--- src/rtl/i2s_pkg.sv ---
// Shared types and helpers for the I2S master frame sequencer.
package i2s_pkg;

  localparam int SLOT_BITS_DEF = 32;

  localparam logic [1:0] WL_8  = 2'b00;
  localparam logic [1:0] WL_16 = 2'b01;
  localparam logic [1:0] WL_24 = 2'b10;
  localparam logic [1:0] WL_32 = 2'b11;

  typedef enum logic [1:0] {
    ST_IDLE  = 2'd0,
    ST_FETCH = 2'd1,
    ST_RUN   = 2'd2
  } state_e;

  // Data bits per slot for a word_len code: 8, 16, 24 or 32.
  function automatic logic [5:0] word_bits(input logic [1:0] wl);
    return {1'b0, wl, 3'b000} + 6'd8;
  endfunction

endpackage

--- src/rtl/i2s_sck_div.sv ---
// SCK generator: half-period counter, sck register and edge strobes.
// Strobes fire in the pclk cycle before sck changes level.
module i2s_sck_div #(
  parameter int DIV_W = 8
) (
  input  logic             pclk,
  input  logic             preset,
  input  logic             en,
  input  logic             clr,
  input  logic [DIV_W-1:0] clk_div,
  output logic             sck,
  output logic             rise,
  output logic             fall
);

  logic [DIV_W-1:0] cnt_q, cnt_d;
  logic             sck_q, sck_d;
  logic             term;

  // Count 0..clk_div while enabled; toggle sck at terminal count.
  always_comb begin
    term  = en && (cnt_q == clk_div);
    cnt_d = cnt_q;
    sck_d = sck_q;
    if (clr) begin
      cnt_d = '0;
      sck_d = 1'b0;
    end else if (en) begin
      if (term) begin
        cnt_d = '0;
        sck_d = ~sck_q;
      end else begin
        cnt_d = cnt_q + DIV_W'(1);
      end
    end
    rise = term && !sck_q;
    fall = term &&  sck_q;
  end

  // Divider state registers.
  always_ff @(posedge pclk) begin
    if (preset) begin
      cnt_q <= '0;
      sck_q <= 1'b0;
    end else begin
      cnt_q <= cnt_d;
      sck_q <= sck_d;
    end
  end

  assign sck = sck_q;

endmodule

--- src/rtl/i2s_frame_ctrl.sv ---
// Master-mode I2S frame sequencer: SCK/WS generation, per-bit strobes,
// slot-boundary FIFO scheduling and sticky underrun/overrun flags.
import i2s_pkg::*;

module i2s_frame_ctrl #(
  parameter int DIV_W     = 8,
  parameter int SLOT_BITS = SLOT_BITS_DEF
) (
  input  logic             pclk,
  input  logic             preset,
  input  logic             ctrl_en,
  input  logic [DIV_W-1:0] clk_div,
  input  logic [1:0]       word_len,
  input  logic             mono,
  input  logic             flag_clr,
  input  logic             tx_empty,
  input  logic             rx_full,
  output logic             tx_ren,
  output logic             tx_load,
  output logic             tx_load_zero,
  output logic             shift_tick,
  output logic             sample_tick,
  output logic             bit_active,
  output logic             rx_wen,
  output logic             sck,
  output logic             ws,
  output logic             underrun,
  output logic             overrun,
  output logic             busy
);

  localparam int             BW     = $clog2(SLOT_BITS);
  localparam logic [BW-1:0]  B_LAST = BW'(SLOT_BITS - 1);
  localparam logic [BW-1:0]  B_PRE  = BW'(SLOT_BITS - 2);

  state_e           state_q, state_d;
  logic [DIV_W-1:0] div_q, div_d;
  logic [1:0]       wl_q, wl_d;
  logic             mono_q, mono_d;
  logic [BW-1:0]    b_q, b_d;
  logic             slot_q, slot_d;     // 0 = left, 1 = right
  logic             ws_q, ws_d;
  logic             first_q, first_d;   // first RUN cycle: bit 0 drive, no SCK edge
  logic             stop_q, stop_d;     // end of this right slot returns to IDLE
  logic             zero_q, zero_d;     // pending load is zero-filled
  logic             rx_pend_q, rx_pend_d;
  logic             underrun_q, underrun_d;
  logic             overrun_q, overrun_d;

  logic       run, rise, fall, wrap, to_last, stop_now, fetch, ur_set;
  logic [5:0] bits;

  assign run = (state_q == ST_RUN);

  i2s_sck_div #(.DIV_W(DIV_W)) u_div (
    .pclk    (pclk),
    .preset  (preset),
    .en      (run && !first_q),
    .clr     (!run),
    .clk_div (div_q),
    .sck     (sck),
    .rise    (rise),
    .fall    (fall)
  );

  // Next-state, slot/bit bookkeeping and strobe decode.
  always_comb begin
    state_d      = state_q;
    div_d        = div_q;
    wl_d         = wl_q;
    mono_d       = mono_q;
    b_d          = b_q;
    slot_d       = slot_q;
    ws_d         = ws_q;
    first_d      = 1'b0;
    stop_d       = stop_q;
    zero_d       = zero_q;
    rx_pend_d    = 1'b0;
    ur_set       = 1'b0;
    tx_ren       = 1'b0;
    tx_load      = 1'b0;
    tx_load_zero = 1'b0;
    shift_tick   = 1'b0;
    sample_tick  = 1'b0;
    bit_active   = 1'b0;

    bits     = word_bits(wl_q);
    wrap     = run && fall && (b_q == B_LAST);
    to_last  = run && fall && (b_q == B_PRE);
    stop_now = wrap && stop_q;
    // Left slot end skips the fetch in mono; right slot end skips it when stopping.
    fetch    = to_last && !(slot_q ? !ctrl_en : mono_q);

    case (state_q)
      ST_IDLE: begin
        ws_d = 1'b0;
        if (ctrl_en) begin
          state_d = ST_FETCH;
          div_d   = clk_div;
          wl_d    = word_len;
          mono_d  = mono;
        end
      end
      ST_FETCH: begin
        tx_ren  = !tx_empty;
        ur_set  = tx_empty;
        zero_d  = tx_empty;
        b_d     = '0;
        slot_d  = 1'b0;
        ws_d    = 1'b0;
        stop_d  = 1'b0;
        first_d = 1'b1;
        state_d = ST_RUN;
      end
      ST_RUN: begin
        shift_tick   = (first_q || fall) && !stop_now;
        sample_tick  = rise;
        bit_active   = 32'(b_q) < 32'(bits);
        tx_load      = shift_tick && (first_q || wrap);
        tx_load_zero = tx_load && zero_q && !(mono_q && wrap && !slot_q);
        tx_ren       = fetch && !tx_empty;
        if (fetch) begin
          ur_set = tx_empty;
          zero_d = tx_empty;
        end
        if (to_last) begin
          ws_d = ~ws_q;
          if (slot_q) stop_d = !ctrl_en;
        end
        if (fall) b_d = wrap ? '0 : b_q + BW'(1);
        if (wrap) slot_d = ~slot_q;
        rx_pend_d = rise && (b_q == BW'(bits - 6'd1)) && !(mono_q && slot_q);
        if (stop_now) begin
          state_d = ST_IDLE;
          ws_d    = 1'b0;
        end
      end
      default: state_d = ST_IDLE;
    endcase

    // Rx write lands one cycle after the last data bit is sampled.
    rx_wen     = rx_pend_q && !rx_full;
    underrun_d = (underrun_q && !flag_clr) || ur_set;
    overrun_d  = (overrun_q && !flag_clr) || (rx_pend_q && rx_full);
  end

  // State and flag registers.
  always_ff @(posedge pclk) begin
    if (preset) begin
      state_q    <= ST_IDLE;
      div_q      <= '0;
      wl_q       <= '0;
      mono_q     <= 1'b0;
      b_q        <= '0;
      slot_q     <= 1'b0;
      ws_q       <= 1'b0;
      first_q    <= 1'b0;
      stop_q     <= 1'b0;
      zero_q     <= 1'b0;
      rx_pend_q  <= 1'b0;
      underrun_q <= 1'b0;
      overrun_q  <= 1'b0;
    end else begin
      state_q    <= state_d;
      div_q      <= div_d;
      wl_q       <= wl_d;
      mono_q     <= mono_d;
      b_q        <= b_d;
      slot_q     <= slot_d;
      ws_q       <= ws_d;
      first_q    <= first_d;
      stop_q     <= stop_d;
      zero_q     <= zero_d;
      rx_pend_q  <= rx_pend_d;
      underrun_q <= underrun_d;
      overrun_q  <= overrun_d;
    end
  end

  assign ws       = ws_q;
  assign underrun = underrun_q;
  assign overrun  = overrun_q;
  assign busy     = (state_q != ST_IDLE);

endmodule

--- config.mk ---
export PLATFORM = asap7
export DESIGN_NAME = i2s_frame_ctrl
export DESIGN_NICKNAME = d
export VERILOG_FILES = /design/src/rtl/i2s_pkg.sv /design/src/rtl/i2s_sck_div.sv /design/src/rtl/i2s_frame_ctrl.sv
export SDC_FILE = /design/constraint.sdc
export NUM_CORES = 1
export LEC_CHECK = 0
export BUFFER_PORTS_ARGS = -buffer_cell BUFx3_ASAP7_75t_R
export CAP_MARGIN = 20
export CORE_ASPECT_RATIO = 1.1
export CORE_UTILIZATION = 35
export CORNER = TC
export CTS_CLUSTER_DIAMETER = 20
export DETAILED_ROUTE_END_ITERATION = 16
export PLACE_DENSITY = 0.54
export SLEW_MARGIN = 10
export SYNTH_ARGS = -nofsm -noshare
export SYNTH_HDL_FRONTEND = slang
export SYNTH_SLANG_ARGS = --single-unit
--- constraint.sdc ---
# times in ps, capacitances in fF
create_clock -name pclk -period 366 [get_ports pclk]
set_input_delay 36.6 -clock pclk [delete_from_list [all_inputs] [get_ports pclk]]
set_output_delay 36.6 -clock pclk [all_outputs]
set_load 5 [all_outputs]
; After elaboration in Yosys (flattened, before gate mapping)
; Cells that the tools add are included.
[op_classes]
add_sub_neg = 4
n_bitwise = 4
div = 0
reduce_logical = 52
n_mux = 27
magnitude_cmp = 1
n_shift = 0
mul = 0
n_eq_ne = 14
[ops]
columns = cell, count
row1 = $logic_and A1 B1 Y1, 23
row2 = $mux W1, 14
row3 = $reduce_and A2 Y1, 7
row4 = $pmux W1 S2, 6
row5 = $logic_not A1 Y1, 11
row6 = $eq A5 B5 Y1 const B, 2
row7 = $mux W5, 2
row8 = $ne A2 B1 Y1 const B, 5
row9 = $pmux W5 S2, 1
row10 = $add A8 B1 Y8 const B, 1
row11 = $eq A8 B8 Y1, 1
row12 = $mux W8, 1
row13 = $add A5 B4 Y6 const B, 1
row14 = $lt A5 B6 Y1, 1
row15 = $pmux W2 S3, 1
row16 = $reduce_bool A2 Y1, 3
row17 = $add A5 B1 Y5 const B, 1
row18 = $eq A5 B5 Y1, 1
row19 = $sub A5 B1 Y5 const B, 1
row20 = $logic_or A1 B1 Y1, 4
row21 = $mux W2, 2
row22 = $ne A2 B2 Y1 const B, 2
row23 = $not A1 Y1, 4
row24 = $reduce_or A2 Y1, 2
row25 = other kinds (5), 5
[totals]
latchBits = 0
mem_count = 0
rom_bits = 0
inputBits = 17
ff_bits = 35
mem_bits_rw = 0
elab_cells = 117
output_inout_bits = 12

; Depth between registers and ports, before layout
; Gate-level depths: netlist of the first run.
[logic_depth]
ltp_word = 13
mapped_depth = 7

; Hierarchy
; Synthesis of the first run repeated with hierarchy kept, for this count alone.
[hier_totals]
hier_cells = 218
hier_area_um2 = 27.862
[by_module_without_submodules]
columns = module, cells_each, area_per_inst_um2, n_inst
row1 = i2s_frame_ctrl, 155, 19.100, 1
row2 = i2s_sck_div, 63, 8.763, 1

; Least setup slack after synthesis of the first run
; No wires, ideal clock.
[synth_path]
path_type = reg2out
start = register u_div.cnt_q[4]
end = output shift_tick
slack_ps = 33.6
arrival_time_ps = 295.8
stages_incl_launch_ff = 6
path_buffers = 0
path_cell_list = DFFHQNx1 > XOR2x2 > OR5x2 > OR5x1 > OR2x2 > OA211x2
[synth_between]
elab_chain_len = 9
elab_cells_between_ends = 10
classes_between = eq/ne: 1 / mux: 1 / reduce/logical: 8
[synth_rtl]
columns = element, line
row1 = from (decl), i2s_sck_div.sv:16  ; logic [DIV_W-1:0] cnt_q, cnt_d;
row2 = from (signal assigned), i2s_sck_div.sv:46  ; cnt_q <= cnt_d;
row3 = $eq A8 B8 Y1 (*), i2s_sck_div.sv:22  ; term = en && (cnt_q == clk_div);
row4 = $logic_and A1 B1 Y1 (*), i2s_sck_div.sv:22
row5 = $logic_and A1 B1 Y1 (*), i2s_sck_div.sv:37  ; fall = term && sck_q;
row6 = $logic_and A1 B1 Y1 (2 in a row), i2s_frame_ctrl.sv:88  ; wrap = run && fall && (b_q == B_LAST);
row7 = $logic_and A1 B1 Y1, i2s_frame_ctrl.sv:90  ; stop_now = wrap && stop_q;
row8 = $logic_not A1 Y1, i2s_frame_ctrl.sv:116  ; shift_tick = (first_q || fall) && !stop_now;
row9 = $logic_and A1 B1 Y1 (*), i2s_frame_ctrl.sv:116
row10 = $mux W1 (*), i2s_frame_ctrl.sv:94  ; case (state_q)
row11 = to (decl), i2s_frame_ctrl.sv:21  ; output logic shift_tick,
; Mark *: on every way between the ends. The rest lies on a longest branch, timed or not.

; Worst setup path in the final report of the first run
[layout_path]
start = register div_q[4]
end = output shift_tick
[layout_between]
elab_chain_len = 9
elab_cells_between_ends = 10
classes_between = eq/ne: 1 / mux: 1 / reduce/logical: 8
[layout_rtl]
columns = element, line
row1 = from (decl), i2s_frame_ctrl.sv:37  ; logic [DIV_W-1:0] div_q, div_d;
row2 = from (signal assigned), i2s_frame_ctrl.sv:165  ; div_q <= div_d;
row3 = $eq A8 B8 Y1 (*), i2s_sck_div.sv:22
row4 = $logic_and A1 B1 Y1 (*), i2s_sck_div.sv:22
row5 = $logic_and A1 B1 Y1 (*), i2s_sck_div.sv:37
row6 = $logic_and A1 B1 Y1 (2 in a row), i2s_frame_ctrl.sv:88
row7 = $logic_and A1 B1 Y1, i2s_frame_ctrl.sv:90
row8 = $logic_not A1 Y1, i2s_frame_ctrl.sv:116
row9 = $logic_and A1 B1 Y1 (*), i2s_frame_ctrl.sv:116
row10 = $mux W1 (*), i2s_frame_ctrl.sv:94
; Marked as above.

==> results of run 1 <==
## cell type report
type / count / area (µm²)
Multi-Input combinational cell: 136 / 15.0
Timing Repair Buffer: 55 / 4.86
Inverter: 20 / 0.875
Tap cell: 66 / 1.92
Fill cell: 403 / 40.6
Sequential cell: 35 / 10.2
Clock buffer: 7 / 0.685
## cell families after synthesis
group                  after synthesis
AO/OA/AOI/OAI                       37
XOR/XNOR                            19
buffers and inverters               29
flip-flops                          35
AND/OR/NAND/NOR                     80
## cell usage after synthesis (4+ instances only)
cell type  count  area share
NAND2x1       17       0.055
OR3x1         10       0.033
NOR2x1         5       0.016
OAI21x1        7       0.030
DFFHQNx1      35        0.38
OR5x1          6       0.026
OA211x2       15       0.065
AND5x1         5       0.022
BUFx2          7       0.019
AND2x2        10       0.033
AO21x1         4       0.013
XNOR2x2        8       0.048
INVx1         20       0.033
XOR2x2        10       0.060
OA21x2         5       0.019
AND3x1        14       0.046
## power breakdown
group          switching [W]  leakage, nW  internal, W  total [W]
sequential        0.00000410         7.76     0.000118   0.000123
clock              0.0000380        0.784    0.0000303  0.0000683
combinational      0.0000207         23.8    0.0000255  0.0000463
total              0.0000628         32.3     0.000174   0.000237
## worst register-to-register path, stage delays in order (launching register included)
cell	delay, ps
DFFHQNx1	62
XOR2x2	30
OR5x2	59
BUFx3	24
OR4x2	59
OR5x1	56
OAI21x1	10
## metrics by stage
stage / hold slack, ps / worst slack, ps / cell area (µm²) / setup TNS, ps
2_1_floorplan: 32.3 / 33.6 / 26.9 / 0
3_3_place_gp: 56.7 / 21.9 / 31.5 / 0
3_5_place_dp: 56.2 / 19.4 / 31.5 / 0
4_1_cts: 2.96 / -19.6 / 33.4 / -55.7
5_1_grt: 2.95 / -29.3 / 33.5 / -81.1
6_report: 3.26 / -18.4 / 33.5 / -53.4
## flip-flops by register name, indices dropped and copies added, names as in the netlist
signal,count
first_q,1
stop_q,1
state_q,2
rx_pend_q,1
zero_q,1
overrun,1
slot_q,1
ws,1
u_div.cnt_q,8
div_q,8
wl_q,2
underrun,1
u_div.sck,1
b_q,5
mono_q,1
## worst paths after layout
| kind | from | end | slack [ps] | cells after the start |
|---|---|---|---|---|
| max | div_q[4] | shift_tick | -18 | 6 |
| min | tx_empty | underrun | 3 | 3 |
| max reg2reg | div_q[4] | stop_q | 53 | 6 |
| min reg2reg | zero_q | zero_q | 58 | 1 |
## metal layers
layer | routed length [µm] | vias to the layer above
M1 | - | 806
M2 | 238 | 1072
M3 | 263 | 98
M4 | 38 | 18
M5 | 9 | 0
M6 | 0 | 0
M7 | 0 | -
## cell usage in the layout (no fill, tap or decap), drive strengths merged, types with 7 or more instances in the layout
| cell type | netlist | routed |
|---|---|---|
| AND2 | 10 | 10 |
| AND3 | 14 | 14 |
| BUF | 9 | 62 |
| DFFHQN | 35 | 35 |
| INV | 20 | 20 |
| NAND2 | 17 | 17 |
| OA211 | 15 | 15 |
| OAI21 | 7 | 7 |
| OR3 | 10 | 10 |
| OR5 | 7 | 7 |
| XNOR2 | 8 | 8 |
| XOR2 | 11 | 11 |
## repair_timing
| action | in CTS | in global routing |
|---|---|---|
| hold buffers | 1 | 0 |
| endpoints found under the hold margin | 2 | 0 |
| pin swaps | 6 | 4 |
| setup buffers | 13 | 1 |
| gates resized for setup | 2 | 0 |
| endpoints found under the setup margin | 3 | 4 |
==> results.toml, run 1 <==
[worst_setup_path]
max_stage_delay_ps = 62
cp.arrival_ps = 348
cp_max_fo = 3
crit_family = "simple AND/OR/NAND/NOR gates"
critPathSlowestCell = "DFFHQNx1"
cp.required_ps = 329
cp_num_buf_inv = 1
crit_type = "flop to output port"
crit_chain = "XOR2x2 -> OR5x2 -> OR5x1 -> OR2x2 -> OA211x2 -> BUFx6f"
crit_path_start_kind = "flop"
end_kind = "output port"

[status]
outcome = "complete, but fails checks"
violations = "setup timing"

[power]
power_density_mw_per_mm2 = 7080
power_w = 0.000237
power.leakage_nw = 32.3
peakVddDrop_mv = 1.56

[synthesis]
ys.warnings.count = 1
synth_fp_nets = 217
netlist_instances = 200
ys.flop_type = "DFFHQNx1"
synth_seq_cells = 35
synth_adder_area_share = 0
synthSimpleGateAreaFrac = 0.283
synth_xor_xnor_area_share = 0.114
synth_compound_area_frac = 0.160
async_flop_share = 0
yosysSeqAreaShare = 0.380
synth_comb_area_leader = "simple AND/OR/NAND/NOR gates"
syn_avg_cell_area_um2 = 0.134
netlist_area_um2 = 26.9
synthDistinctLibCells = 30

[finish]
utilization = 0.452
diodes = 0
syn_to_final_growth_pct = 24.8
instances_no_fill = 319
drive_above_1_share = 0.462
nNetsFinal = 270

[detailed_routing]
first_iter_violations = 52
dr.pass1.iters = 4
vias = 1994
avgViaCountPerCell = 6.25
drtAntennaViolNets = 0
wl_per_cell_um = 1.72
drc = 0
wirelength_um = 549

[global_route]
grt_usage = 0.0610
grt_util_m4 = 0.0210
use_m2 = 0.141
use_m3 = 0.120
grt_first_pass_wirelength_um = 898
grt_pass1_vias = 1852
grt_max_degree = 24
busiest_layer = "M2"
grt_overflow = 0

[run]
cap_violations = 0

[floorplanning]
die_w_um = 10.4
top_level_ports = 29
coreArea_um2 = 74.1
num_rows = 33
fp.dieH_um = 11.2
dieArea_um2 = 116
initial_utilization = 0.362

[placement]
port-buffer-count = 28
place_hpwl_um = 407
gp_congestion = 0.540
place_inst = 297

[clock_tree]
cts_root_buffer = "BUFx2"
cts_buffers = 5
clk_path_buf_depth = 2
cts_tree = "done"
h-tree-depth = 2
path_clk_slew_ps = 33
clock-sinks = 35
clock_latency_ps = 52

[timing]
fin_skew_ps = 5.49
tightestPinTransition_ps = 105
fmax_ghz = 2.60
period_minus_slack_ps = 384
postLayoutSetupSlackWorst_ps = -18.4
rsz0062_at_grt = "true"
period_share = 1.05
setup_viol = 3
drv_slew = 0
relSlewSlack = 0.670
finalHoldViolations = 0

[worst_hold_path]
worstHoldPathType = "input port to flop"
Note: power is estimated with default switching activity, not from simulation.
==> run 2, diff against run 1 <==
--- a/config.mk
+++ b/config.mk
@@ -8,11 +8,12 @@
 export BUFFER_PORTS_ARGS = -buffer_cell BUFx3_ASAP7_75t_R
 export CAP_MARGIN = 20
 export CORE_ASPECT_RATIO = 1.1
-export CORE_UTILIZATION = 35
+export CORE_UTILIZATION = 50
 export CORNER = TC
 export CTS_CLUSTER_DIAMETER = 20
 export DETAILED_ROUTE_END_ITERATION = 16
-export PLACE_DENSITY = 0.54
+export PLACE_DENSITY = 0.74
+export SETUP_SLACK_MARGIN = 5.0
 export SLEW_MARGIN = 10
 export SYNTH_ARGS = -nofsm -noshare
 export SYNTH_HDL_FRONTEND = slang
==> constraint.sdc (replaced) <==
# times in ps, capacitances in fF
create_clock -name pclk -period 345 [get_ports pclk]
set_input_delay 34.5 -clock pclk [delete_from_list [all_inputs] [get_ports pclk]]
set_output_delay 34.5 -clock pclk [all_outputs]
set_load 5 [all_outputs]
==> run 2 against run 1 <==
Net effect: the run still ends with setup timing unresolved; clock skew shrank 0.55 ps; global-route usage grew 1.7 points; combinational power grew 12%; die area shrank 25%; power grew 17%; sequential power grew 6%; wire length shrank 4.7%; hold slack gained 1.0 ps; cell count is the same; final area grew 4.0%; largest power group unchanged; highest routed layer unchanged.
==> results.toml, run 2 (synthesis gave the netlist of run 1 again) <==
[placement]
place_hpwl_um = 391
port-buffer-count = 28
gp_congestion = 0.509

[clock_tree]
cts_buffers = 5
cts_root_buffer = "BUFx2"
clk_path_buf_depth = 2
cts_tree = "done"
path_clk_slew_ps = 34
h-tree-depth = 2
clock_latency_ps = 52
clock-sinks = 35

[timing]
setup_viol = 4
finalHoldViolations = 0
postLayoutSetupSlackWorst_ps = -35.8
setup_tns_ps = -104
fin_skew_ps = 4.94
rsz0062_at_grt = "true"
fmax_ghz = 2.63
period_minus_slack_ps = 381
tightestPinTransition_ps = 103
drv_slew = 0
period_share = 1.10
relSlewSlack = 0.680

[global_route]
grt_usage = 0.0783
grt_overflow = 0
grt_pass1_vias = 1841
grt_first_pass_wirelength_um = 843
grt_max_degree = 24

[finish]
mostFrequentLayoutCell = "BUFx3"
drive_above_1_share = 0.494
n_fill_cell = 289
nNetsFinal = 279
top_regs = "div_q: 8 flops, u_div.cnt_q: 8 flops, b_q: 5 flops"
syn_to_final_growth_pct = 29.8
diodes = 0
layout_common_cells = "57 x BUFx3, 35 x DFFHQNx1, 20 x INVx1"

[worst_hold_path]
worstHoldPathType = "input port to flop"
min_from = "ctrl_en"
hold_depth = 3
min_to = "stop_q"

[worst_setup_path]
r2r_slack_ps = 34
end_kind = "output port"
reg2reg_from = "u_div.cnt_q[3]"
crit_type = "flop to output port"
cp.arrival_ps = 346
cp.required_ps = 311
rr_worst_depth = 6
crit_path_start_kind = "flop"
timing.rr.end = "stop_q"
cp_max_fo = 3

[detailed_routing]
first_iter_violations = 37
drc = 0
dr.pass1.iters = 2
vias = 2067
drtAntennaViolNets = 0
wl_per_cell_um = 1.64
wirelength_um = 523
avgViaCountPerCell = 6.48

[status]
outcome = "complete, but fails checks"
violations = "setup timing"

[power]
peakVddDrop_mv = 2.30
power_density_mw_per_mm2 = 7940
power.leakage_nw = 34.9
power_w = 0.000277

[floorplanning]
num_rows = 28
fp.dieH_um = 9.69
initial_utilization = 0.514
top_level_ports = 29
dieArea_um2 = 87.0
coreArea_um2 = 52.3
die_w_um = 8.99

[run]
cap_violations = 0
run 2: worst max path at each step:
stage                         startpoint            to  slack [ps]
after floorplan           u_div.cnt_q[4]    shift_tick          15
after global placement          div_q[3]    shift_tick          22
after detailed placement  u_div.cnt_q[3]    shift_tick          19
after CTS                 u_div.cnt_q[6]  tx_load_zero         -38
after global routing      u_div.cnt_q[4]  tx_load_zero         -45
final                           div_q[1]  tx_load_zero         -36
run 2: per-layer routing:
layer,share of wire,wire length (µm),vias to the layer above,GRT usage
M7,0,0,-,0
M4,0.11,58,9,0.0304
M1,-,-,825,-
M2,0.39,202,1119,0.166
M6,0,0,0,0
M5,0.013,7,0,0.0195
M3,0.49,255,114,0.162
run 2: stage by stage:
step | utilization | worst slack [ps] | hold slack [ps] | area (µm²) | cells
3_3_place_gp | 0.615 | 22.4 | 54.7 | 32.1 | 298
2_1_floorplan | - | 14.7 | 30.2 | 26.9 | 200
4_1_cts | 0.653 | -38.1 | 1.37 | 34.1 | 315
5_1_grt | 0.667 | -45.1 | 1.71 | 34.8 | 319
6_report | 0.667 | -35.8 | 4.28 | 34.8 | 319
3_5_place_dp | 0.615 | 19.2 | 54.3 | 32.1 | 298
run 2: area by class of cell:
cell class,instances,area (µm²),share of cell area
Multi-Input combinational cell,136,15.4,0.441
Sequential cell,35,10.2,0.293
Timing Repair Buffer,64,5.72,0.164
Tap cell,56,1.63,0.0469
Clock buffer,8,1.04,0.0297
Inverter,20,0.875,0.0251
run 2: critical path, cell delays in order (launching register included):
cell	delay (ps)
DFFHQNx1	61
XOR2x2	31
OR5x2	57
OR5x1	54
BUFx3	25
NAND2x2	11
AND4x1	29
BUFx3	24
run 2: power by group:
group | internal, W | switching (W)
Clock | 0.0000539 | 0.0000412
Sequential | 0.000126 | 0.00000404
Combinational | 0.0000288 | 0.0000231
Total | 0.000208 | 0.0000683
run 2: timing repair:
item | CTS | global route
hold buffers | 3 | 1
resized for setup | 6 | 3
pin swaps | 7 | 8
setup buffers | 6 | 3
endpoints found under the hold margin | 3 | 1
endpoints found under the setup margin | 4 | 5
==> run 3, diff against run 2 <==
--- a/config.mk
+++ b/config.mk
@@ -17,4 +17,6 @@
 export SLEW_MARGIN = 10
 export SYNTH_ARGS = -nofsm -noshare
 export SYNTH_HDL_FRONTEND = slang
+export SYNTH_HIERARCHICAL = 1
+export SYNTH_MINIMUM_KEEP_SIZE = 0
 export SYNTH_SLANG_ARGS = --single-unit
==> run 3 against run 2 <==
Net effect: the run still ends with setup timing unresolved; first-iteration DRC count is 19% higher; clock skew increased by 0.55 ps; wire length up 7.6%; fmax decreased by 12%; combinational power grew 16%; synthesized cell count is 9.0% higher.
==> results.toml, run 3 <==
[timing]
postLayoutSetupSlackWorst_ps = -87.7
rsz0062_at_grt = "true"
period_minus_slack_ps = 433
relSlewSlack = 0.715
setup_tns_ps = -559
timing.hold.ws_ps = 3.93
period_share = 1.25
fmax_ghz = 2.31
tightestPinTransition_ps = 91.1
setup_viol = 10
fin_skew_ps = 5.49
drv_slew = 0
finalHoldViolations = 0

[worst_setup_path]
cp.required_ps = 311
end_kind = "output port"
crit_type = "flop to output port"
critPathSlowestCell = "DFFHQNx1"
crit_path_start_kind = "flop"
crit_chain = "INVx5 -> AND3x4 -> INVx3 -> OR5x1 -> OR4x1 -> INVx2 -> NAND2x2 -> OR3x1 -> NAND2x1 -> AND4x2 -> BUFx6f"
max_stage_delay_ps = 73
cp.arrival_ps = 398
cp_num_buf_inv = 4
crit_family = "simple AND/OR/NAND/NOR gates"
cp_max_fo = 4

[detailed_routing]
wirelength_um = 563
first_iter_violations = 44
drtAntennaViolNets = 0
avgViaCountPerCell = 6.28
vias = 2199
dr.pass1.iters = 2
drc = 0
wl_per_cell_um = 1.61

[synthesis]
synth_top_area_frac = 0.366
yosysSeqAreaShare = 0.366
synthDistinctLibCells = 38
netlist_instances = 218
netlist_area_um2 = 27.9
ys.flop_type = "DFFHQNx1"
synth_fp_nets = 235
yosysTopAreaCell = "DFFHQNx1"
async_flop_share = 0
ys.warnings.count = 33
yosys-top-cells-area = "DFFHQNx1 37%, OA211x2 7.1%, INVx1 4.9%, AND2x2 4.7%, XNOR2x2 4.0%"
yosysMostFrequentCell = "DFFHQNx1"
syn_avg_cell_area_um2 = 0.128
synth_seq_cells = 35
synthTopCellsByCount = "35 x DFFHQNx1, 31 x INVx1, 17 x OA211x2"

[floorplanning]
fp.dieH_um = 9.83
initial_utilization = 0.521
top_level_ports = 29
die_w_um = 9.12
dieArea_um2 = 89.6
coreArea_um2 = 53.5
num_rows = 28

[global_route]
grt_overflow = 0
grt_max_degree = 19
grt_pass1_vias = 2083
grt_usage = 0.0822
grt_first_pass_wirelength_um = 920

[power]
power_density_mw_per_mm2 = 7530
power.leakage_nw = 39.5
power_w = 0.000280
peakVddDrop_mv = 2.25

[clock_tree]
cts_tree = "done"
cts_buffers = 5
clk_path_buf_depth = 2
cts_root_buffer = "BUFx2"
clock-sinks = 35
clock_latency_ps = 55
h-tree-depth = 2
path_clk_slew_ps = 38

[placement]
place_hpwl_um = 411
port-buffer-count = 28
post-place-ws_ps = -41.3
gp_congestion = 0.516
place_area_um2 = 34.2

[status]
violations = "setup timing"
outcome = "complete, but fails checks"

[finish]
mostFrequentLayoutCell = "BUFx3"
top_regs = "div_q: 8 flops, u_div/cnt_q: 8 flops, b_q: 5 flops"
n_fill_cell = 283
design_area_um2 = 37.1
diodes = 0
syn_to_final_growth_pct = 33.2
layout_common_cells = "63 x BUFx3, 35 x DFFHQNx1, 28 x INVx1"
drive_above_1_share = 0.527
nNetsFinal = 310

[worst_hold_path]
worstHoldPathType = "input port to flop"

[run]
cap_violations = 0
## run 3: cell types whose count changed after synthesis, sizes merged, moves of 2 or more
cell and change:
INV +11, NAND2 -7, OA21 +5, AND2 +5, AND3 -2, XOR2 -8
NOR2 +2, OR5 -5, AO21 +6, AND5 -3, OA211 +2
## run 3: area by class of cell
class	count	area, µm²	share of cell area
repair buffers	78	7.12	0.192
well taps	56	1.63	0.0440
flip-flops and latches	35	10.2	0.275
clock buffers	6	0.802	0.0216
multi-input cells	142	15.7	0.424
clock inverters	2	0.146	0.00393
inverters	31	1.46	0.0393
## run 3: stage by stage
step | utilization | std cells
2_1_floorplan | - | 218
3_3_place_gp | 0.640 | 323
3_5_place_dp | 0.640 | 323
4_1_cts | 0.677 | 340
5_1_grt | 0.694 | 350
6_report | 0.694 | 350
## run 3: where the power goes
part           switching [W]  internal, W  leakage (nW)   total, W
clock              0.0000454    0.0000458          1.21  0.0000912
combinational      0.0000276    0.0000324          30.5  0.0000601
sequential        0.00000286     0.000125          7.76   0.000128
## run 3: what timing repair did
action                     CTS  global route
pin swaps                    8             7
setup endpoints to repair   11            11
hold buffers                 2             6
gates resized for setup      9             2
hold endpoints to repair     4             6
setup buffers                7             5
## run 3: worst paths after layout
path	start	to	slack, ps	cells past startpoint
setup / recovery	state_q[1]	tx_load_zero	-88	11
setup reg to reg	state_q[1]	ws	-49	12
hold / removal	clk_div[3]	div_q[3]	4	2
hold reg to reg	stop_q	stop_q	65	2
## run 3: kinds of logic after synthesis
family                     after synthesis  share of synthesized area
AOI/OAI and AO/OA                       55                      0.234
buffers and inverters                   41                     0.0795
and+or+nand+nor                         75                      0.251
xor gates and xnor gates                11                     0.0638
DFF                                     35                      0.366
adders and majority gates                1                    0.00471
## run 3: worst register-to-register path: stages (launching register included)
cell and delay, ps:
DFFHQNx1 73, INVx5 13, AND3x4 29, INVx3 7, OR5x1 41, OR4x1 42, INVx2 16, NAND2x2 13
OR4x2 50, BUFx3 23, BUFx6f 18, XNOR2x2 28, AND4x2 31
## run 3: routing by layer
layer	GRT usage	vias to the layer above	wire, µm
M7	0	-	0
M6	0	0	0
M5	0.0258	0	14
M4	0.0291	19	45
M3	0.175	103	298
M2	0.168	1172	204
M1	-	905	-
